`src/rtl/quad_steer_enc.sv`:
```
// -----------------------------------------------------------------------------
// quad_steer_enc
//
// Multi-channel joystick-to-quadrature steering encoder. Each channel turns
// a left/right request pair into a 2-bit Gray-code stream (steer_a = phase[1],
// steer_b = phase[0]). While a direction is held, the phase advances one step
// every clkdiv+1 cycles. Releasing, pressing both buttons, or reversing the
// direction restarts the step timer without moving the phase.
//
// Optional feature (macro QUAD_ACCEL_EN): hold-acceleration. After
// ACCEL_STEPS consecutive steps in one direction the step threshold halves.
// After 2*ACCEL_STEPS steps it is quartered. Any idle or reversal cycle
// returns the channel to the base rate. When the macro is undefined the
// per-channel hold counter is not built.
//
// Parameters:
//   CHANNELS     number of independent channels (1..8)
//   DIV_W        width of clkdiv and of the per-channel step counter
//   ACCEL_STEPS  steps per acceleration stage (QUAD_ACCEL_EN only)
//
// Ports:
//   CLK      in   system clock
//   Reset_n  in   asynchronous active-low reset
//   clkdiv   in   step threshold; the step interval is clkdiv+1 cycles
//   right    in   per-channel right request, active high
//   left     in   per-channel left request, active high
//   steer_a  out  per-channel quadrature A (phase bit 1), registered
//   steer_b  out  per-channel quadrature B (phase bit 0), registered
//   moving   out  per-channel direction-valid flag, registered
// -----------------------------------------------------------------------------
module quad_steer_enc #(
    parameter int CHANNELS    = 2,
    parameter int DIV_W       = 16,
    parameter int ACCEL_STEPS = 8
) (
    input  logic                CLK,
    input  logic                Reset_n,
    input  logic [DIV_W-1:0]    clkdiv,
    input  logic [CHANNELS-1:0] right,
    input  logic [CHANNELS-1:0] left,
    output logic [CHANNELS-1:0] steer_a,
    output logic [CHANNELS-1:0] steer_b,
    output logic [CHANNELS-1:0] moving
);

    if (CHANNELS < 1 || CHANNELS > 8 || ACCEL_STEPS < 1) begin : g_param_check
        $error("quad_steer_enc: CHANNELS must be 1..8 and ACCEL_STEPS >= 1");
    end

    typedef enum logic [1:0] {
        DIR_IDLE = 2'd0,
        DIR_R    = 2'd1,
        DIR_L    = 2'd2
    } dir_t;

    // Per-channel state
    dir_t             dir_q     [CHANNELS];
    logic [1:0]       phase_q   [CHANNELS];
    logic [DIV_W-1:0] count_q   [CHANNELS];
    logic             moving_q  [CHANNELS];

    // Next-state values
    dir_t             dir_dec   [CHANNELS];
    dir_t             dir_nxt   [CHANNELS];
    logic [1:0]       phase_nxt [CHANNELS];
    logic [DIV_W-1:0] count_nxt [CHANNELS];
    logic             moving_nxt[CHANNELS];
    logic             step      [CHANNELS];
    logic [DIV_W-1:0] thr       [CHANNELS];

`ifdef QUAD_ACCEL_EN
    localparam int HOLD_W = $clog2(2 * ACCEL_STEPS + 1);
    localparam logic [HOLD_W-1:0] HOLD_MID = HOLD_W'(ACCEL_STEPS);
    localparam logic [HOLD_W-1:0] HOLD_MAX = HOLD_W'(2 * ACCEL_STEPS);

    logic [HOLD_W-1:0] hold_q   [CHANNELS];
    logic [HOLD_W-1:0] hold_nxt [CHANNELS];
`endif

    // -------------------------------------------------------------------------
    // State register
    // -------------------------------------------------------------------------
    // NOTE: every per-channel register, arrays included, is reset so the
    // outputs are defined the instant Reset_n falls; these are a handful of
    // flops per channel, not a RAM, so there is no reason to leave any unreset.
    always_ff @(posedge CLK or negedge Reset_n) begin
        if (!Reset_n) begin
            for (int i = 0; i < CHANNELS; i++) begin
                dir_q[i]    <= DIR_IDLE;
                phase_q[i]  <= 2'b00;
                count_q[i]  <= '0;
                moving_q[i] <= 1'b0;
`ifdef QUAD_ACCEL_EN
                hold_q[i]   <= '0;
`endif
            end
        end else begin
            // NOTE: non-blocking assignments so every register samples the
            // values computed from the pre-edge state, regardless of order.
            for (int i = 0; i < CHANNELS; i++) begin
                dir_q[i]    <= dir_nxt[i];
                phase_q[i]  <= phase_nxt[i];
                count_q[i]  <= count_nxt[i];
                moving_q[i] <= moving_nxt[i];
`ifdef QUAD_ACCEL_EN
                hold_q[i]   <= hold_nxt[i];
`endif
            end
        end
    end

    // -------------------------------------------------------------------------
    // Step threshold
    // -------------------------------------------------------------------------
`ifdef QUAD_ACCEL_EN
    always_comb begin
        for (int i = 0; i < CHANNELS; i++) begin
            if (hold_q[i] >= HOLD_MAX) begin
                thr[i] = clkdiv >> 2;
            end else if (hold_q[i] >= HOLD_MID) begin
                thr[i] = clkdiv >> 1;
            end else begin
                thr[i] = clkdiv;
            end
        end
    end
`else
    always_comb begin
        for (int i = 0; i < CHANNELS; i++) begin
            thr[i] = clkdiv;
        end
    end
`endif

    // -------------------------------------------------------------------------
    // Next-state logic
    // -------------------------------------------------------------------------
    always_comb begin
        for (int i = 0; i < CHANNELS; i++) begin
            // NOTE: each output of this block gets a default before any
            // branch, so no path can leave it unassigned and infer a latch.
            dir_dec[i]    = DIR_IDLE;
            dir_nxt[i]    = dir_q[i];
            phase_nxt[i]  = phase_q[i];
            count_nxt[i]  = count_q[i];
            step[i]       = 1'b0;

            // Both buttons pressed decodes as idle.
            case ({right[i], left[i]})
                2'b10:   dir_dec[i] = DIR_R;
                2'b01:   dir_dec[i] = DIR_L;
                default: dir_dec[i] = DIR_IDLE;
            endcase

            moving_nxt[i] = (dir_dec[i] != DIR_IDLE);

            if (dir_dec[i] == DIR_IDLE) begin
                dir_nxt[i]   = DIR_IDLE;
                count_nxt[i] = '0;
            end else if (dir_dec[i] != dir_q[i]) begin
                // Onset or reversal: latch the direction and restart timing.
                dir_nxt[i]   = dir_dec[i];
                count_nxt[i] = '0;
            end else if (count_q[i] >= thr[i]) begin
                // >= rather than == so a threshold lowered mid-hold below the
                // current count fires next cycle instead of wrapping.
                step[i]      = 1'b1;
                count_nxt[i] = '0;
                if (dir_q[i] == DIR_R) begin
                    // 00 -> 01 -> 11 -> 10 -> 00
                    phase_nxt[i] = {phase_q[i][0], ~phase_q[i][1]};
                end else begin
                    // 00 -> 10 -> 11 -> 01 -> 00
                    phase_nxt[i] = {~phase_q[i][0], phase_q[i][1]};
                end
            end else begin
                count_nxt[i] = count_q[i] + DIV_W'(1);
            end
        end
    end

`ifdef QUAD_ACCEL_EN
    always_comb begin
        for (int i = 0; i < CHANNELS; i++) begin
            hold_nxt[i] = hold_q[i];
            if (dir_dec[i] == DIR_IDLE || dir_dec[i] != dir_q[i]) begin
                hold_nxt[i] = '0;
            end else if (step[i] && hold_q[i] != HOLD_MAX) begin
                hold_nxt[i] = hold_q[i] + HOLD_W'(1);
            end
        end
    end
`endif

    // -------------------------------------------------------------------------
    // Outputs: straight from registers, no logic after the flops.
    // -------------------------------------------------------------------------
    always_comb begin
        steer_a = '0;
        steer_b = '0;
        moving  = '0;
        for (int i = 0; i < CHANNELS; i++) begin
            steer_a[i] = phase_q[i][1];
            steer_b[i] = phase_q[i][0];
            moving[i]  = moving_q[i];
        end
    end

endmodule

```
`config.mk`:
```
export PLATFORM = asap7
export DESIGN_NAME = quad_steer_enc
export DESIGN_NICKNAME = d
export VERILOG_FILES = /design/src/rtl/quad_steer_enc.sv
export SDC_FILE = /design/constraint.sdc
export NUM_CORES = 1
export LEC_CHECK = 0
export BUFFER_PORTS_ARGS = -buffer_cell BUFx2_ASAP7_75t_R
export CAP_MARGIN = 20
export CORE_UTILIZATION = 60
export CORNER = BC
export DETAILED_ROUTE_END_ITERATION = 7
export PLACE_DENSITY = 0.82
export SYNTH_ARGS = -nofsm -noshare
export SYNTH_HDL_FRONTEND = slang
export SYNTH_SLANG_ARGS = --single-unit
export TNS_END_PERCENT = 30
```
`constraint.sdc`:
```
# times in ps, capacitances in fF
create_clock -name CLK -period 420 [get_ports CLK]
set_input_delay 126 -clock CLK [delete_from_list [all_inputs] [get_ports CLK]]
set_output_delay 126 -clock CLK [all_outputs]
set_load 1 [all_outputs]
```
==> results of run 1 <==
## Yosys cell counts
cell	n
XNOR2x1	2
NOR3x2	1
OAI21x1	6
BUFx2	1
OR4x1	12
NAND2x1	25
MAJx2	10
OR2x2	17
INVx1	16
AND4x1	2
AOI21x1	4
AO211x2	2
OR5x1	4
OR3x1	11
TIEHIx1	1
AO21x1	9
AOI211x1	3
BUFx4f	1
AO31x2	1
AND3x2	7
BUFx6f	2
NOR2x1	8
DFFASRHQNx1	42
AND2x4	5
XNOR2x2	20
XOR2x2	4
AND3x1	18
OA22x2	5
AND2x2	13
OA211x2	7
## area by class of cell
type / count / area (µm²) / share of cell area, %
multi-input cells: 196 / 21.9 / 49.0
flip-flops and latches: 42 / 15.9 / 35.6
repair buffers: 27 / 1.97 / 4.40
tie cells: 42 / 1.84 / 4.11
well taps: 58 / 1.69 / 3.78
inverters: 16 / 0.700 / 1.57
clock buffers: 6 / 0.539 / 1.21
clock inverters: 2 / 0.146 / 0.326
## critical path: stages
cell and delay (ps):
BUFx2 17, AND2x2 18, OR5x1 37, OR4x1 29, AOI211x1 29, NOR3x2 37
AND2x4 25
## sequential cells by signal (all words and copies together) (netlist names)
register and flops:
count_q 32, moving 2, dir_q 4, steer_a 2, steer_b 2
## worst paths after layout
kind                       depth (start not counted)          end        start
max                                                7   count_q[1]   clkdiv[15]
min in group asynchronous                          1   count_q[3]      Reset_n
min                                                1   steer_a[0]   steer_a[0]
max in group asynchronous                          1     dir_q[0]      Reset_n
max reg2reg                                        6  count_q[30]  count_q[16]
min reg2reg                                        1   steer_a[0]   steer_a[0]
## logic make-up after synthesis
logic type	after synthesis	synth area share (%)
adder cells (fa/ha/maj)	10	3.36
other	1	0.112
XOR/XNOR	26	10.8
flip-flops	42	40.8
AO/OA/AOI/OAI	37	12.1
buffers and inverters	20	3.02
AND/OR/NAND/NOR	123	29.9
## through the flow
stage / power (mW) / hold slack, ps
global route: 0.211 / 40.7
floorplan: 0.116 / 38.1
detailed placement: 0.128 / 39.6
global placement: 0.128 / 39.7
CTS: 0.205 / 40.0
finish: 0.205 / 39.7
## layer usage
layer / wire length (µm) / up-vias
M1: - / 994
M2: 219 / 1420
M3: 326 / 106
M4: 40 / 26
M5: 27 / 0
M6: 0 / 0
M7: 0 / -
## report_power, final
group	total [mW]	internal (mW)	switching, mW	leakage, nW
clock network	0.0791	0.0296	0.0495	0.468
logic	0.0350	0.0155	0.0195	18.5
registers	0.0904	0.0890	0.00144	4.32
==> impl_metrics.yaml, run 1 <==
route:
  drtAntennaViolNets: 0
  drt_first_pass_iters: 4
  drc: 0
  wl_um: 614
  wl_per_cell_um: 1.58
  drt_iter0_drc: 17
  viasPerCell: 6.54
  vias: 2546
grt:
  grt_overflow: 0
  grt_usage_pct: 8.03
  grt_pass1_vias: 2483
  grt_start_max_net_pins: 43
  gr-usage-m2_pct: 16.9
  use_m4_pct: 2.35
  use_m3_pct: 17.1
  top_usage_layer: "M3"
  grt_pass1_wl_um: 1050
clock_tree:
  cts-root-buf: "BUFx2"
  cts_buffers: 5
  post-cts-setup-buffer-count: 0
  cts_sinks: 42
  cts-resized-gates: 0
  cts_tree: "done"
  cts.reportedPaths.clkPinSlew_ps: 29
  postCtsHoldBufs: 0
  clockBufferDepth: 2
  htreeDepth: 2
  clk_latency_ps: 40
final_layout:
  syn2layout_area_growth_pct: 14.5
  finish.instance_area_um2: 44.7
  nNetsFinal: 352
  post-route-util_pct: 71.5
  layout_common_cells: "DFFASRHQNx1 (42), TIEHIx1 (42), BUFx2 (32)"
  drive_gt1_share_pct: 38.4
  fin_cells: 389
  antenna_cells: 0
  fillCellCount: 355
yosys:
  yosysUniqueCellTypes: 30
  synth_seq_cells: 42
  yosysSeqAreaShare_pct: 40.8
  avgSynthCellArea_um2: 0.151
  synth_top_area_share_pct: 40.8
  synth_area_um2: 39.1
  yosys_warnings: 1
  yosysTopAreaCell: "DFFASRHQNx1"
  yosys-top-cells-area: "DFFASRHQNx1 (41%), XNOR2x2 (8.2%), NAND2x1 (5.6%)"
  syn_inst: 259
floorplanning:
  initial_core_util_pct: 62.4
  pin_count: 28
  die_height_um: 10.1
  fp-row-count: 29
  core_um2: 62.6
  die_area_um2: 101
  die_x_um: 10.1
critical_path:
  critPathArrivalTime_ps: 321
  reg2reg_setup_slack_ps: 161
  path_class: "input pin to register"
  required_ps: 457
  critPathLaunchType: "input pin"
  endpoint_kind: "register"
  cp_max_fo: 16
place:
  place_area_um2: 44.0
  io_buffers: 27
  dp_worst_setup_slack_ps: 94.5
  place_hpwl_um: 488
  dp_cells: 381
  gp_congestion: 0.555
timing:
  drv_slew: 0
  setup_tns_ps: 0
  rsz0062_at_grt: "false"
  fin_ws_ps: 136
  finalHoldViolCount: 0
  fmax_mhz: 3520
  slew_headroom_pct: 56.4
  fin_crit_ps: 284
  timing.clock.skew_ps: 3.89
  setup_viol: 0
  tightest_slew_ps: 139
  fin_crit_sh_pct: 67.7
outcome:
  status: "complete, no violations"
power:
  p_leak_nw: 23.3
  ir_drop_mv: 1.39
  power_density_nw_per_um2: 4570
run:
  drv_cap: 0
hold_path:
  hold_class: "register to register"
No activity file was read; power rests on OpenSTA's default activity.
==> inputs of run 2 (changes only) <==
Settings changed: CORE_UTILIZATION 60 to 54, PLACE_DENSITY 0.82 to 0.78.
Clock period 420 ps to 241 ps, I/O delays scaled along.
==> impl_metrics.yaml, run 2 (synthesis gave the netlist of run 1 again) <==
clock_tree:
  cts_buffers: 5
  cts_tree: "done"
  post-cts-setup-buffer-count: 0
  clk_latency_ps: 40
  cts_sinks: 42
  htreeDepth: 2
  cts-resized-gates: 0
  clockBufferDepth: 2
  cts-root-buf: "BUFx2"
  postCtsHoldBufs: 0
  cts.reportedPaths.clkPinSlew_ps: 29
floorplanning:
  die_area_um2: 110
  fp-row-count: 31
  pin_count: 28
  core_um2: 71.0
  die_x_um: 10.5
  initial_core_util_pct: 55.0
  die_height_um: 10.5
route:
  viasPerCell: 6.18
  wl_per_cell_um: 1.42
  m4WireLength_um: 36
  drtAntennaViolNets: 0
  drt_iter0_drc: 47
  m3WireLength_um: 318
  vias: 2650
  wl_m2_um: 232
  drc: 0
  wl_um: 610
  drt_first_pass_iters: 4
final_layout:
  fillCellCount: 393
  regMostFlops: "count_q"
  reg_top3: "count_q (32), dir_q (4)"
  post-route-util_pct: 67.6
  nNetsFinal: 388
  multi_input_area_um2: 21.9
  largest_register_ffs: 32
  antenna_cells: 0
  drive_gt1_share_pct: 44.4
  regArea_um2: 15.9
  syn2layout_area_growth_pct: 22.8
  layout_common_cells: "DFFASRHQNx1 (42), TIEHIx1 (42), BUFx3 (35)"
  fin_cells: 429
hold_path:
  min_path_cells: 2
  worstHoldEndpoint: "dir_q[0]"
  worstHoldStart: "left[1]"
  hold_class: "input pin to register"
place:
  place_hpwl_um: 498
  gp_congestion: 0.537
  dp_worst_setup_slack_ps: -18.6
  dp_cells: 421
  io_buffers: 27
timing:
  slew_headroom_pct: 58.0
  finalHoldViolCount: 0
  drv_slew: 0
  fin_ws_ps: 12.9
  fmax_mhz: 4380
  setup_viol: 0
  timing.clock.skew_ps: 4.40
  rsz0062_at_grt: "false"
  fin_crit_sh_pct: 94.7
  fin_crit_ps: 228
  tightest_slew_ps: 134
grt:
  grt_pass1_vias: 2544
  grt_usage_pct: 7.29
  grt_start_max_net_pins: 43
  grt_pass1_wl_um: 1060
  grt_overflow: 0
run:
  drv_cap: 0
power:
  power_density_nw_per_um2: 7290
  ir_drop_mv: 2.33
  p_leak_nw: 27.8
critical_path:
  reg2reg_setup_slack_ps: 13
  rr_startpoint: "count_q[15]"
  rr_worst_depth: 7
  endpoint_kind: "register"
  path_class: "register to register"
  r2r_end: "steer_b[1]"
  critPathArrivalTime_ps: 256
  cp_max_fo: 4
  required_ps: 269
  critPathLaunchType: "register"
outcome:
  status: "complete, no violations"
-- run 2: changes by cell type in the layout (fill, tap and decap cells not counted) --
cell    delta
INVx4      +1
BUFx2      +1
BUFx8      -1
INVx3      -1
BUFx3     +35
BUFx6f     +1
-- run 2: worst max-delay path, cell delays in order, from the launching register on --
cell and delay [ps]:
DFFASRHQNx1 58, AND2x2 22, OR5x1 35, OR4x1 29
AOI211x1 23, BUFx3 21, OA211x2 19, AO21x1 11
-- run 2: area by class of cell --
cell class	instances	share of cell area, %
clock buffer	6	0.912
tie	42	3.83
timing repair buffer	63	10.8
inverter	16	1.46
tap	62	3.77
sequential	42	33.2
clock inverter	2	0.334
multi-input combinational	196	45.7
-- run 2: how the worst max path moves through the flow --
stage / to / slack (ps) / startpoint
after floorplan: count_q[11] / -4 / clkdiv[13]
after detailed placement: steer_b[1] / -19 / clkdiv[13]
after global placement: steer_b[1] / -17 / clkdiv[13]
after CTS: steer_b[1] / 13 / count_q[15]
final: steer_b[1] / 13 / count_q[15]
after global routing: steer_b[1] / 7 / count_q[15]
-- run 2: layer usage --
| metal | part of all wire, % | track usage, % | vias to the layer above |
|---|---|---|---|
| M1 | - | - | 1065 |
| M2 | 38 | 16.0 | 1467 |
| M3 | 52 | 15.3 | 97 |
| M4 | 5.9 | 1.62 | 21 |
| M5 | 3.8 | 2.49 | 0 |
| M6 | 0 | 0 | 0 |
| M7 | 0 | 0 | - |
-- run 2: power breakdown --
group	internal, mW	switching [mW]	total (mW)
registers	0.155	0.00159	0.157
clock network	0.0385	0.0860	0.125
logic	0.0319	0.0362	0.0682
total	0.225	0.124	0.349
-- run 2: per-stage QoR --
step / setup TNS (ps) / hold slack (ps) / cell area (µm²) / total power [mW]
2_1_floorplan: -26.0 / 38.1 / 40.9 / 0.203
3_3_place_gp: -347 / 39.4 / 47.4 / 0.229
3_5_place_dp: -392 / 40.3 / 47.4 / 0.230
4_1_cts: 0 / 36.3 / 48.0 / 0.351
5_1_grt: 0 / 34.5 / 48.0 / 0.363
6_report: 0 / 37.0 / 48.0 / 0.349
==> inputs of run 3 (changes only) <==
Settings changed: RECOVER_POWER set to 100.
==> impl_metrics.yaml, run 3 (synthesis gave the netlist of run 1 again) <==
outcome:
  status: "complete, no violations"
critical_path:
  cp_max_fo: 4
  rr_startpoint: "count_q[15]"
  slowest_delay_ps: 58
  critPathArrivalTime_ps: 258
  path_buf_inv: 1
  cp_cell_sequence: "AND2x2 -> OR5x1 -> OR4x1 -> AOI211x1 -> BUFx2 -> OA211x2 -> AO21x1"
  cpMaxStageDelayCell: "DFFASRHQNx1"
  path_class: "register to register"
  crit_cells: 7
  rr_worst_depth: 7
  reg2reg_setup_slack_ps: 11
  critPathLaunchType: "register"
  path_delay_family: "simple AND/OR/NAND/NOR gates"
  cp-startpoint: "count_q[15]"
  endpoint_kind: "register"
  required_ps: 269
route:
  drtAntennaViolNets: 0
  drt_iter0_drc: 47
  wl_per_cell_um: 1.42
  drt_first_pass_iters: 4
  m4WireLength_um: 37
  wl_um: 610
  vias: 2648
  drc: 0
  m3WireLength_um: 316
  viasPerCell: 6.17
  wl_m2_um: 232
final_layout:
  largest_register_ffs: 32
  antenna_cells: 0
  layout_common_cells: "DFFASRHQNx1 (42), TIEHIx1 (42), BUFx2 (38)"
  regMostFlops: "count_q"
  reg_top3: "count_q (32), dir_q (4)"
  fin_cells: 429
  nNetsFinal: 388
  finish.instance_area_um2: 47.7
  post-route-util_pct: 67.2
  syn2layout_area_growth_pct: 22.1
  regArea_um2: 15.9
  fillCellCount: 397
  multi_input_area_um2: 21.7
  drive_gt1_share_pct: 44.4
clock_tree:
  cts_tree: "done"
  cts_buffers: 5
  clockBufferDepth: 2
  postCtsHoldBufs: 0
  cts-resized-gates: 0
  clk_latency_ps: 40
  cts_sinks: 42
  htreeDepth: 2
  post-cts-setup-buffer-count: 0
  cts-root-buf: "BUFx2"
  cts.reportedPaths.clkPinSlew_ps: 29
floorplanning:
  pin_count: 28
  die_area_um2: 110
  fp-row-count: 31
  die_x_um: 10.5
  die_height_um: 10.5
  core_um2: 71.0
  initial_core_util_pct: 55.0
hold_path:
  worstHoldStart: "left[1]"
  hold_class: "input pin to register"
  min_path_cells: 2
power:
  power_density_nw_per_um2: 7310
  ir_drop_mv: 2.33
  p_leak_nw: 27.3
  p_total_mw: 0.349
timing:
  timing.clock.skew_ps: 4.35
  fmax_mhz: 4350
  tightest_slew_ps: 134
  fin_ws_ps: 11.1
  finalHoldViolCount: 0
  slew_headroom_pct: 58.0
  setup_viol: 0
  rsz0062_at_grt: "false"
  setup_tns_ps: 0
  fin_crit_sh_pct: 95.4
  fin_crit_ps: 230
  drv_slew: 0
  hold_ws_ps: 37.1
run:
  drv_cap: 0
place:
  place_hpwl_um: 498
  gp_congestion: 0.537
  dp_cells: 421
  dp_worst_setup_slack_ps: -18.6
  io_buffers: 27
  place_area_um2: 47.4
grt:
  grt_pass1_vias: 2544
  grt_usage_pct: 7.29
  grt_overflow: 0
  grt_pass1_wl_um: 1060
  grt_start_max_net_pins: 43
==> run 3: layer usage <==
| layer | vias to the layer above | global-route usage (%) | share of wire [%] |
|---|---|---|---|
| M7 | - | 0 | 0 |
| M4 | 21 | 1.62 | 6.1 |
| M2 | 1470 | 16.0 | 38 |
| M3 | 92 | 15.3 | 52 |
| M5 | 0 | 2.49 | 3.9 |
| M6 | 0 | 0 | 0 |
| M1 | 1065 | - | - |
==> run 3: worst paths after layout <==
| kind | endpoint |
|---|---|
| setup / recovery | steer_b[1] |
| hold reg to reg | steer_a[0] |
| min in group asynchronous | dir_q[1] |
| max in group asynchronous | count_q[2] |
| setup reg to reg | steer_b[1] |
| hold / removal | dir_q[0] |
==> run 3: final cells by class <==
type | instances | area share, %
flip-flops and latches | 42 | 33.4
multi-input cells | 196 | 45.6
well taps | 62 | 3.79
inverters | 16 | 1.47
tie cells | 42 | 3.85
clock buffers | 6 | 0.917
repair buffers | 63 | 10.7
clock inverters | 2 | 0.336
==> run 3: power by group <==
group / switching (mW) / internal [mW]
Combinational: 0.0359 / 0.0316
Clock: 0.0860 / 0.0385
Sequential: 0.00159 / 0.155
Total: 0.123 / 0.225
